## config.mk

```make
export PLATFORM = asap7
export DESIGN_NAME = uart_tx_arbiter
export DESIGN_NICKNAME = d
export VERILOG_FILES = /design/src/rtl/uart_tx_arbiter.sv
export SDC_FILE = /design/constraint.sdc
export NUM_CORES = 1
export LEC_CHECK = 0
export ABC_AREA = 1
export BUFFER_PORTS_ARGS = -buffer_cell BUFx2_ASAP7_75t_R
export CORE_MARGIN = 1.2
export CORE_UTILIZATION = 55
export CORNER = TC
export CTS_CLUSTER_DIAMETER = 40
export DETAILED_ROUTE_END_ITERATION = 6
export GPL_ROUTABILITY_DRIVEN = 1
export PLACE_DENSITY = 0.92
export SETUP_SLACK_MARGIN = 50.0
export SKIP_LAST_GASP = 1
export SLEW_MARGIN = 20
export SYNTH_ARGS = -nofsm -noshare
export SYNTH_HDL_FRONTEND = slang
export SYNTH_SLANG_ARGS = --single-unit
```

## constraint.sdc

```tcl
# times in ps, capacitances in fF
create_clock -name clk -period 318 [get_ports clk]
set_input_delay 0 -clock clk [delete_from_list [all_inputs] [get_ports clk]]
set_output_delay 0 -clock clk [all_outputs]
set_load 10 [all_outputs]
```

## src/rtl/uart_tx_arbiter.sv

```systemverilog
// Two-requester arbiter for the UART TX register: one-cycle write strobe, frame-time pacing.
// Optional port lock for multi-byte strings is enabled by defining UART_ARB_LOCK_EN.
`ifndef UART_TX_ADDR
`define UART_TX_ADDR 32'h1000_0000
`endif

module uart_tx_arbiter #(
  parameter logic [31:0] BAUD_DIV   = 32'h1B8,
  parameter logic [31:0] FRAME_BITS = 32'd10
) (
  input  logic        clk,
  input  logic        rst,
  input  logic        req0_valid_i,
  input  logic [7:0]  req0_data_i,
  input  logic        req0_lock_i,
  output logic        req0_ready_o,
  input  logic        req1_valid_i,
  input  logic [7:0]  req1_data_i,
  input  logic        req1_lock_i,
  output logic        req1_ready_o,
  output logic [31:0] mem_waddr_o,
  output logic [31:0] mem_wdata_o,
  output logic        mem_we_o,
  output logic        busy_o,
  output logic        owner_o
);

  localparam logic [31:0] FRAME_CYCLES = BAUD_DIV * FRAME_BITS;

  typedef enum logic [1:0] {
    IDLE,
    WRITE,
    WAIT
  } state_t;

  state_t      state;
  logic [31:0] counter;
  logic        last_grant;
  logic        grant0;
  logic        grant1;
  logic        xfer;
  logic        lock_hold;

  assign mem_waddr_o  = `UART_TX_ADDR;
  assign req0_ready_o = grant0;
  assign req1_ready_o = grant1;
  assign xfer         = grant0 | grant1;

`ifdef UART_ARB_LOCK_EN
  logic lock_active;
  logic owner_lock;

  // While locked the lock owner is always the requester of the last accepted byte.
  assign owner_lock = owner_o ? req1_lock_i : req0_lock_i;
  assign lock_hold  = lock_active & owner_lock;

  always_ff @(posedge clk) begin
    if (rst) begin
      lock_active <= 1'b0;
    end else if (state == IDLE) begin
      if (xfer) begin
        lock_active <= grant1 ? req1_lock_i : req0_lock_i;
      end else if (lock_active && !owner_lock) begin
        lock_active <= 1'b0;
      end
    end
  end
`else
  logic unused_lock;

  assign unused_lock = req0_lock_i ^ req1_lock_i;
  assign lock_hold   = 1'b0;
`endif

  always_comb begin
    grant0 = 1'b0;
    grant1 = 1'b0;
    if (state == IDLE && !rst) begin
      if (lock_hold) begin
        grant0 = !owner_o && req0_valid_i;
        grant1 =  owner_o && req1_valid_i;
      end else if (req0_valid_i && req1_valid_i) begin
        grant0 =  last_grant;
        grant1 = !last_grant;
      end else begin
        grant0 = req0_valid_i;
        grant1 = req1_valid_i;
      end
    end
  end

  always_ff @(posedge clk) begin
    if (rst) begin
      state       <= IDLE;
      counter     <= '0;
      last_grant  <= 1'b1;
      owner_o     <= 1'b0;
      mem_wdata_o <= '0;
      mem_we_o    <= 1'b0;
      busy_o      <= 1'b0;
    end else begin
      mem_we_o <= 1'b0;
      case (state)
        IDLE: begin
          if (xfer) begin
            mem_wdata_o <= {24'h0, (grant1 ? req1_data_i : req0_data_i)};
            owner_o     <= grant1;
            last_grant  <= grant1;
            mem_we_o    <= 1'b1;
            busy_o      <= 1'b1;
            state       <= WRITE;
          end
        end
        WRITE: begin
          counter <= 32'd1;
          state   <= WAIT;
        end
        WAIT: begin
          counter <= counter + 32'd1;
          if (counter == FRAME_CYCLES - 32'd1) begin
            busy_o <= 1'b0;
            state  <= IDLE;
          end
        end
        default: begin
          busy_o <= 1'b0;
          state  <= IDLE;
        end
      endcase
    end
  end

endmodule
```

## After elaboration in Yosys (flattened, before gate mapping)

Cells that the tools add are included.

| word-level totals | value |
|---|---|
| ROM bits | 0 |
| memories kept | 0 |
| RAM bits | 0 |
| bits in registers | 46 |
| output and inout port bits | 69 |
| latch bits | 0 |
| logic and storage cells | 39 |

| operators by class | value |
|---|---|
| $add $sub $neg | 1 |
| order comparisons | 0 |
| shift operators | 0 |
| multiplexer cells | 13 |
| bitwise logic cells | 3 |
| multiply operators | 0 |
| eq/ne operators | 5 |
| divide/modulo/power cells | 0 |
| reduce and logical (&&, ||, !) cells | 10 |

Operator list:

| cell | number |
|---|---|
| 32-bit one-hot mux with 2 select lines | 1 |
| 32-bit by 1-bit adder with 32-bit output, second input constant | 1 |
| 32-bit by 13-bit equality test with 1-bit output, second input constant | 1 |
| 8-bit 2-to-1 mux | 1 |
| 1-bit 2-to-1 mux | 7 |
| 2-bit one-hot mux with 3 select lines | 1 |
| 2-bit 2-to-1 mux | 2 |
| 2-bit inequality test, second input constant | 2 |
| 2-bit AND reduction | 2 |
| 1-bit one-hot mux with 3 select lines | 1 |
| 3-bit AND reduction | 1 |
| 2-bit by 1-bit equality test with 1-bit output, second input constant | 1 |
| 2-bit equality test, second input constant | 1 |
| 1-bit logical AND | 2 |
| 1-bit zero test | 2 |
| 2-bit zero test | 1 |
| 1-bit inverter | 2 |
| 2-bit nonzero test | 1 |
| 2-bit OR reduction | 1 |
| 1-bit bitwise OR | 1 |

## Longest topological paths before layout

Gate-level depths: netlist of the first run.

| logic depth | value |
|---|---|
| word-level depth | 6 |
| mapped depth | 9 |
| mapped depth without buffers | 9 |

## Worst setup path before layout of the first run

Ideal clock, no wire load.

| timing path | value |
|---|---|
| path kind | register to register |
| start point | register state[0] |
| end point | register counter[5] |
| library setup time | 20.1 ps |
| stages on the path, launching flop included | 9 |
| buffers on the path | 0 |
| period minus slack after synthesis | 255.2 ps |
| path slack | 62.8 ps |
| data arrival time | 235.1 ps |
| cells stage by stage | DFFHQNx1 -> INVx4 -> NOR2x2 -> INVx3 -> NOR2x1 -> NAND2x1 -> INVx2 -> NAND2x1 -> OA211x2 |

| between the ends | value |
|---|---|
| word-level cells in the longest chain between the ends | 2 |
| elaborated cells between the ends (all ways) | 4 |

Ends and longest elaborated chain:

| item | RTL line | text |
|---|---|---|
| start, declared | 36 | `state_t state;` |
| start signal, assigned | 94 | `state <= IDLE;` |
| start signal, assigned | 111 | `state <= WRITE;` |
| start signal, assigned | 116 | `state <= WAIT;` |
| 2-bit equality test or 2-bit by 1-bit equality test with 1-bit output (tied branches) | 103 | `case (state)` |
| 32-bit one-hot mux with 2 select lines or 2-bit nonzero test (tied branches) | - |  |
| end signal, assigned | 119 | `counter <= counter + 32'd1;` |
| end, declared | 37 | `logic [31:0] counter;` |

Several ways; a longest one is shown, not always the timed one.
A chain may end at the register's enable or synchronous reset.

## Final worst setup path of the first run

| timing path | value |
|---|---|
| start point | register state[1] |
| end point | output port req1_ready_o |

| between the ends | value |
|---|---|
| word-level cells in the longest chain between the ends | 3 |

Ends and longest elaborated chain:

| item | RTL line | text |
|---|---|---|
| 2-bit zero test | 78 | `if (state == IDLE && !rst) begin` |
| 1-bit logical AND | 78 |  |
| 1-bit 2-to-1 mux | 78 |  |
| end, declared | 20 | `output logic req1_ready_o,` |

No other way between the ends.

==> results of run 1 <==
-- tightest hold or removal path: stages --
cell and delay [ps]:
BUFx2 13, BUFx2 17, BUFx3 35, AOI21x1 15
-- metal layers --
metal	vias up	GRT usage [%]
M7	-	0
M6	0	0
M5	2	2.88
M4	86	2.79
M3	349	21.8
M2	2024	19.1
M1	1506	-
-- kinds of logic (layout without fill, tap and decap cells) --
family / count (synthesis) / count (layout) / share of synthesized area, %
simple gates: 186 / 186 / 38.4
buf+inv: 126 / 178 / 15.9
compound gates: 84 / 84 / 18.7
flops: 46 / 46 / 26.9
other cells: 2 / 56 / 0.175
-- power breakdown --
group | switching, uW | total (uW) | internal, uW
Sequential | 4.59 | 185 | 180
Clock | 67.0 | 148 | 80.7
Combinational | 111 | 150 | 38.7
Total | 183 | 482 | 300
-- state kept, by name, summed over array words and instances, names as in the netlist --
name	flops
mem_wdata_o	8
last_grant	1
mem_we_o	1
state	2
owner_o	1
busy_o	1
counter	32
-- Yosys cell counts, types with 2 or more instances --
| cell type | n |
|---|---|
| NOR2x2 | 12 |
| INVx1 | 50 |
| DFFHQNx1 | 46 |
| AOI21x1 | 17 |
| AND2x2 | 14 |
| OAI21x1 | 27 |
| AND3x1 | 12 |
| NOR2x1 | 61 |
| INVx2 | 2 |
| OA211x2 | 5 |
| AND4x1 | 6 |
| AOI211x1 | 4 |
| NAND2x2 | 6 |
| BUFx2 | 64 |
| AO21x1 | 20 |
| INVx3 | 2 |
| OR3x1 | 4 |
| OA21x2 | 10 |
| NAND3x1 | 11 |
| NOR3x1 | 12 |
| BUFx3 | 4 |
| NAND2x1 | 45 |
-- path summary, 6_finish.rpt --
| check | to | slack [ps] | startpoint | depth (start not counted) |
|---|---|---|---|---|
| min | mem_wdata_o[5] | -3 | rst | 4 |
| min reg2reg | mem_wdata_o[4] | 70 | mem_wdata_o[4] | 3 |
| max | req1_ready_o | 50 | state[1] | 4 |
| max reg2reg | counter[9] | 51 | counter[0] | 7 |
-- repair_timing --
| action | 4_1_cts | 5_1_grt |
|---|---|---|
| setup buffers | 9 | 34 |
| pin swaps | 1 | 9 |
| cloned | 0 | 0 |
| endpoints found under the hold margin | 18 | 0 |
| endpoints found under the setup margin | 22 | 31 |
| hold buffers | 34 | 0 |
| gates resized for setup | 6 | 22 |
-- layout make-up --
cell class,count,area (um2),area share (%)
flip-flops and latches,46,13.5,22.4
tie cells,56,2.45,4.04
inverters,55,2.58,4.26
multi-input cells,270,29.0,47.9
repair buffers,115,9.45,15.6
clock buffers,7,1.24,2.05
well taps,68,1.98,3.27
clock inverters,1,0.321,0.530
-- stage by stage --
stage	utilization [%]	instances	area, um2	setup slack (ps)
final	69.8	618	60.6	50.4
after global routing	69.8	618	60.6	39.2
after CTS	65.3	584	56.6	50.1
after detailed placement	59.6	533	51.7	39.6
after global placement	59.6	533	51.7	41.7
after floorplan	-	498	52.2	62.8
==> impl_metrics.csv, run 1 <==
group,metric,value,unit
status,status,"finished with violations",
status,violations,"negative hold slack",
global_routing,grt_pass1_vias,3715,
detailed_routing,wl_per_cell,2.01,um
setup_path,critPathBufInv,2,
detailed_routing,wl_m4,155,um
final_layout,layout_commonest_cell,"BUFx2",
detailed_routing,first_pass_iters,3,
cts,clock-root-buffer,"BUFx2",
sta,tightest_slew,108,ps
sta,slew-limit-headroom,66.2,%
sta,setup_tns,0,ps
detailed_routing,post_drt_via_cell_ratio,6.42,
detailed_routing,route.top_layer_used,"M6",
placement,gp_routability_congestion,0.589,
cts,cts.sinks,46,
detailed_routing,ant_nets,0,
setup_path,cp.required,318,ps
yosys,ys_seq_area_share,26.9,%
cts,cts_htree_levels,2,
final_layout,fillers,373,
yosys,synth.cell_area,49.9,um2
sta,fmax,3740,MHz
final_layout,syn_to_final_growth,21.5,%
global_routing,track_usage,9.68,%
cts,clk_latency,63,ps
cts,cts_tree,"built",
floorplanning,io_pins,91,
sta,min_period,268,ps
setup_path,arrival,268,ps
power_and_ir_drop,power.density,7970,nW/um2
setup_path,critPathMaxFanout,13,
cts,numCtsBuffers,5,
setup_path,path_delay_family,"simple AND/OR/NAND/NOR gates",
final_layout,fin_nets,571,
detailed_routing,wl,1250,um
yosys,yosysTopAreaCellShare,26.9,%
final_layout,layout_common_cells,"BUFx2, NOR2x1, TIELOx1",
setup_path,worstPathCellList,"BUFx3 -> AND3x1 -> AND2x2 -> BUFx3",
yosys,synth_area_leaders,"DFFHQNx1, NOR2x1, BUFx2",
cts,path_clk_slew,55,ps
setup_path,cpMostUsedCell,"BUFx3",
detailed_routing,wl_m3,648,um
global_routing,grt_pass1_wl,1760,um
yosys,yosysUniqueCellTypes,32,
floorplanning,dieArea,142,um2
detailed_routing,drtIter0Drc,67,
final_layout,drive_above_1_share,36.2,%
yosys,synthCells,444,
floorplanning,initial_core_util,57.5,%
placement,port_buffers,32,
sta,finClkSkew,9.36,ps
yosys,ys_ff_latch,46,
power_and_ir_drop,peakVddDrop,3.45,mV
yosys,yosys_warnings,1,
global_routing,overflow,0,
floorplanning,die_width,11.9,um
setup_path,slowest_stage,"DFFHQNx1",
sta,whs,-2.57,ps
floorplanning,rows,34,
detailed_routing,wl_m2,354,um
global_routing,grt_max_degree,26,
sta,finalCritPeriodShare,84.1,%
power_and_ir_drop,p_leak,0.0542,uW
setup_path,path_class,"reg2out",
floorplanning,die_h,11.9,um
yosys,async_flop_share,0,%
floorplanning,core,86.8,um2
final_layout,num_antenna_cells,0,
power_and_ir_drop,p_total,482,uW
sta,drv_slew,0,
cts,clock_path_buffers,2,
setup_path,cpPeakStageDelay,69,ps
setup_path,cp-start-kind,"flop",
sta,rsz0062_at_grt,"true",
sta,final_hold_viol_count,5,
min_path,hp-class,"in2reg",
setup_path,cp-end-kind,"output pin",
yosys,syn_avg_cell_area,0.112,um2
yosys,ys.flop_type,"DFFHQNx1",
sta,setup_viol,0,
flow_run,drv_cap,0,
yosys,yosysTopAreaCell,"DFFHQNx1",
detailed_routing,num_vias,3967,
detailed_routing,drc,0,
placement,hpwlAfterDp,738,um
Note: power is estimated with default switching activity, not from simulation.
==> run 2, diff against run 1 <==
- clock period: 318 -> 250 ps (I/O delays scaled with it)
==> run 2 against run 1 <==
  * The flow finishes with violations (negative setup slack)
  * First-iteration DRC count up 37%
  * Cell count up 7.4%
  * Sequential share of layout area down 2.1 points
  * Via count up 5.3%
  * Worst setup slack worse by 61 ps
  * Die area unchanged
  * Power up 24%
  * Sequential power up 28%
  * Register-to-register slack worse by 61 ps
  * Count of clock-buffer cells in the layout unchanged
  * Global-route usage up 1.7 points
  * Hold slack better by 4.8 ps
  * Critical path type is now reg2reg
  * Critical endpoint is now counter[20]
  * Largest power group unchanged
==> impl_metrics.csv, run 2 (synthesis gave the netlist of run 1 again) <==
group,metric,value,unit
sta,tightest_slew,102,ps
placement,port_buffers,32,
detailed_routing,drc,0,
sta,final_hold_viol_count,0,
detailed_routing,drtIter0Drc,92,
detailed_routing,post_drt_via_cell_ratio,6.29,
cts,clk_latency,61,ps
setup_path,critPathMaxFanout,5,
sta,finalCritPeriodShare,104,%
global_routing,grt_max_degree,26,
setup_path,cp.required,297,ps
detailed_routing,first_pass_iters,4,
cts,path_clk_slew,46,ps
power_and_ir_drop,p_leak,0.0654,uW
floorplanning,rows,34,
final_layout,multiInputGateArea,30.4,um2
global_routing,overflow,0,
final_layout,syn_to_final_growth,33.1,%
floorplanning,die_h,11.9,um
detailed_routing,wl_per_cell,2.05,um
floorplanning,core,86.8,um2
status,violations,"negative setup slack",
placement,gp_routability_congestion,0.633,
final_layout,seq_area,13.5,um2
sta,timing.final.ws_setup,-10.4,ps
global_routing,track_usage,11.4,%
final_layout,num_antenna_cells,0,
setup_path,regToRegSetupSlack,-10,ps
status,status,"finished with violations",
setup_path,path_class,"reg2reg",
final_layout,top_regs,"counter: 32 flops, mem_wdata_o: 8 flops, state: 2 flops",
cts,cts.sinks,46,
sta,rsz0062_at_grt,"true",
min_path,hp-class,"in2reg",
final_layout,largest_register_ffs,32,
final_layout,fin_nets,617,
global_routing,grt_pass1_vias,4073,
sta,min_period,260,ps
floorplanning,initial_core_util,57.5,%
detailed_routing,wl,1360,um
power_and_ir_drop,p_total,600,uW
floorplanning,io_pins,91,
setup_path,cp-start-kind,"flop",
sta,slew-limit-headroom,68.2,%
floorplanning,die_width,11.9,um
detailed_routing,num_vias,4176,
cts,numCtsBuffers,5,
sta,fmax,3840,MHz
final_layout,layout_commonest_cell,"BUFx2",
flow_run,drv_cap,0,
cts,clock-root-buffer,"BUFx2",
final_layout,drive_above_1_share,44.8,%
cts,cts_tree,"built",
power_and_ir_drop,power.density,9040,nW/um2
setup_path,arrival,308,ps
sta,setup_viol,19,
sta,setup_tns,-74.6,ps
setup_path,cp-end-kind,"flop",
detailed_routing,ant_nets,0,
placement,hpwlAfterDp,795,um
cts,clock_path_buffers,2,
floorplanning,dieArea,142,um2
sta,finClkSkew,6.63,ps
final_layout,fillers,345,
power_and_ir_drop,peakVddDrop,3.70,mV
cts,cts_htree_levels,2,
sta,drv_slew,0,
global_routing,grt_pass1_wl,2010,um
final_layout,layout_common_cells,"BUFx2, BUFx3, TIELOx1",
final_layout,largest_register,"counter",
==> run 2: changes by cell type in the layout (fill, tap and decap cells not counted), sizes merged <==
cell / before / now
BUF: 122 / 168
CKINVDC: 1 / 0
INV: 55 / 56
==> run 2: path summary, 6_finish.rpt <==
kind / startpoint / to / cells after the start
worst min-delay path: rst / mem_wdata_o[5] / 4
worst min register to register: mem_wdata_o[7] / mem_wdata_o[7] / 3
worst max-delay path: state[0] / counter[20] / 7
worst max register to register: state[0] / counter[20] / 7
==> run 2: layout make-up <==
type	count	share of cell area, %
Multi-Input combinational cell	270	45.8
Timing Repair Buffer	161	21.6
Sequential cell	46	20.3
Inverter	55	4.13
Tie cell	56	3.69
Tap cell	68	2.99
Clock buffer	7	1.32
Clock inverter	1	0.110
==> run 2: timing repair <==
action,4_1_cts,5_1_grt
pin swaps,34,24
gates cloned,2,0
setup endpoints to repair,47,48
hold buffers,41,0
hold endpoints to repair,17,0
gates resized for setup,38,20
setup buffers,35,12
==> run 2: through the flow <==
step / worst slack, ps / area [um2] / hold slack, ps / utilization (%) / instances
3_5_place_dp: -7.82 / 55.0 / 27.2 / 63.3 / 566
4_1_cts: -1.84 / 64.0 / 2.40 / 73.8 / 652
2_1_floorplan: -0.423 / 52.7 / 8.30 / - / 498
6_report: -10.4 / 66.4 / 2.18 / 76.5 / 664
3_3_place_gp: 0.0489 / 55.0 / 26.4 / 63.3 / 566
5_1_grt: -15.2 / 66.4 / 1.78 / 76.5 / 664
==> run 2: critical path, cell delays in order (launching register included) <==
cell	delay, ps
DFFHQNx2	85
NAND3x1	33
INVx1	20
NAND2x2	27
NOR2x2	25
NAND2x2	21
OAI21x1	18
NOR2x2	15
==> run 2: report_power, final <==
| group | leakage, uW | internal [uW] | total (uW) | switching [uW] |
|---|---|---|---|---|
| registers | 0.0104 | 229 | 236 | 6.54 |
| clock network | 0.00120 | 65.5 | 143 | 78.0 |
| logic | 0.0538 | 69.9 | 221 | 151 |
| total | 0.0654 | 365 | 600 | 235 |
==> run 2: metal layers <==
metal  up-vias  wire [um]  global-route usage [%]
M1        1597          -                       -
M2        2227        390                    20.4
M3         289        747                    26.8
M4          63        156                    3.86
M5           0         64                    3.60
M6           0          0                       0
M7           -          0                       0
==> run 3, diff against run 2 <==
- CORE_MARGIN: 1.2 -> not set
- SKIP_LAST_GASP: 1 -> not set
==> run 3 against run 2 <==
  * The run still ends with negative setup slack unresolved
  * Die area down 6.6%
  * First-iteration DRC count down 26%
  * Cell count down 0.30%
  * Cell area up 1.0%
  * Fmax down 2.1%
  * Clock skew down 0.17 ps
  * Worst setup slack worse by 5.7 ps
  * Hold slack better by 1.9 ps
  * Flip-flop and latch count unchanged
  * Sequential power about the same
  * Core utilization up 0.79 points
==> impl_metrics.csv, run 3 (synthesis gave the netlist of run 1 again) <==
group,metric,value,unit
floorplanning,die_width,11.5,um
final_layout,num_antenna_cells,0,
sta,finClkSkew,6.46,ps
final_layout,fin_cells,662,
final_layout,fillers,339,
detailed_routing,wl,1420,um
global_routing,track_usage,11.5,%
cts,cts.sinks,46,
detailed_routing,drtIter0Drc,68,
detailed_routing,drc,0,
sta,rsz0062_at_grt,"true",
sta,min_period,266,ps
detailed_routing,num_vias,4239,
floorplanning,core,86.8,um2
global_routing,grt_pass1_wl,1970,um
detailed_routing,ant_nets,0,
min_path,holdPathEnd,"mem_wdata_o[2]",
setup_path,crit_start,"state[0]",
floorplanning,rows,34,
cts,numCtsBuffers,5,
flow_run,drv_cap,0,
min_path,hold_path.startpoint,"rst",
placement,place_ws,-9.27,ps
detailed_routing,wl_per_cell,2.14,um
floorplanning,die_h,11.5,um
floorplanning,dieArea,133,um2
setup_path,cp.required,297,ps
cts,cts_tree,"built",
detailed_routing,post_drt_via_cell_ratio,6.40,
power_and_ir_drop,p_total,573,uW
placement,gp_routability_congestion,0.598,
power_and_ir_drop,power.density,8550,nW/um2
power_and_ir_drop,p_leak,0.0667,uW
power_and_ir_drop,peakVddDrop,2.97,mV
floorplanning,io_pins,91,
floorplanning,initial_core_util,57.5,%
final_layout,seq_area,13.5,um2
sta,timing.final.ws_setup,-16.1,ps
global_routing,grt_max_degree,26,
cts,path_clk_slew,46,ps
placement,dp.cells,568,
global_routing,overflow,0,
global_routing,grt_pass1_vias,4004,
sta,tightest_slew,110,ps
final_layout,layout_common_cells,"BUFx2, BUFx3, TIELOx1",
sta,setup_viol,33,
final_layout,largest_register,"counter",
final_layout,drive_above_1_share,46.0,%
setup_path,path_class,"reg2reg",
cts,clock_path_buffers,2,
status,status,"finished with violations",
setup_path,regToRegSetupSlack,-16,ps
min_path,worstHoldPathCells,4,
sta,slew-limit-headroom,65.6,%
final_layout,multiInputGateArea,31.1,um2
sta,setup_tns,-215,ps
final_layout,fin_nets,615,
status,violations,"negative setup slack",
cts,cts_htree_levels,2,
setup_path,arrival,313,ps
setup_path,timing.rr.end,"counter[16]",
final_layout,largest_register_ffs,32,
sta,drv_slew,0,
setup_path,r2r_start,"state[0]",
cts,clock-root-buffer,"BUFx2",
cts,clk_latency,59,ps
sta,fmax,3760,MHz
final_layout,top_regs,"counter: 32 flops, mem_wdata_o: 8 flops, state: 2 flops",
placement,port_buffers,32,
setup_path,r2r_cells,8,
final_layout,layout_commonest_cell,"BUFx2",
setup_path,critPathMaxFanout,4,
sta,finalCritPeriodShare,106,%
min_path,hp-class,"in2reg",
sta,final_hold_viol_count,0,
placement,hpwlAfterDp,769,um
final_layout,syn_to_final_growth,34.5,%
setup_path,cp-end-kind,"flop",
setup_path,cp-start-kind,"flop",
detailed_routing,first_pass_iters,4,
## run 3: power breakdown
group | switching, uW | total [uW] | leakage, uW | internal [uW]
logic | 156 | 229 | 0.0557 | 72.4
registers | 6.28 | 236 | 0.0104 | 229
clock network | 75.8 | 109 | 0.000622 | 33.2
## run 3: final cells by class
cell class / count / share of cell area (%)
multi-input cells: 271 / 46.4
inverters: 55 / 4.20
tie cells: 56 / 3.65
clock buffers: 7 / 0.826
repair buffers: 158 / 21.8
well taps: 68 / 2.96
flip-flops and latches: 46 / 20.1
clock inverters: 1 / 0.109
## run 3: worst max path at each step
stage                  endpoint  depth (start not counted)
global placement    counter[22]                          8
detailed placement  counter[22]                          8
finish              counter[16]                          8
floorplan           counter[29]                          8
global route        counter[16]                          8
CTS                 counter[22]                          8
## run 3: routing by layer
layer	wire length (um)	part of all wire, %	GRT usage (%)	up-vias
M7	0	0	0	-
M2	400	28	22.0	2204
M1	-	-	-	1594
M6	0	0	0	0
M4	145	10	3.68	92
M3	784	55	27.2	349
M5	86	6.1	2.50	0
## run 3: what timing repair did
action / CTS / global route
cloned: 0 / 2
setup buffers: 25 / 17
pin swaps: 41 / 29
endpoints found under the hold margin: 18 / 0
hold buffers: 42 / 0
gates resized for setup: 58 / 24
endpoints found under the setup margin: 47 / 48
## run 3: per-stage QoR
| stage | util (%) | instance area [um2] | hold slack, ps |
|---|---|---|---|
| 2_1_floorplan | - | 52.7 | 8.30 |
| 3_3_place_gp | 63.7 | 55.2 | 26.3 |
| 3_5_place_dp | 63.7 | 55.2 | 27.3 |
| 4_1_cts | 73.9 | 64.1 | 2.98 |
| 5_1_grt | 77.3 | 67.1 | 4.15 |
| 6_report | 77.3 | 67.1 | 4.04 |
## run 3: worst max-delay path, stage by stage (launching register included)
cell and delay (ps):
DFFHQNx2 77, BUFx3 27, NAND3x1 24, INVx1 23
NAND2x2 25, NOR2x2 22, NAND2x1 22, OAI21x1 17
NOR2x2 15
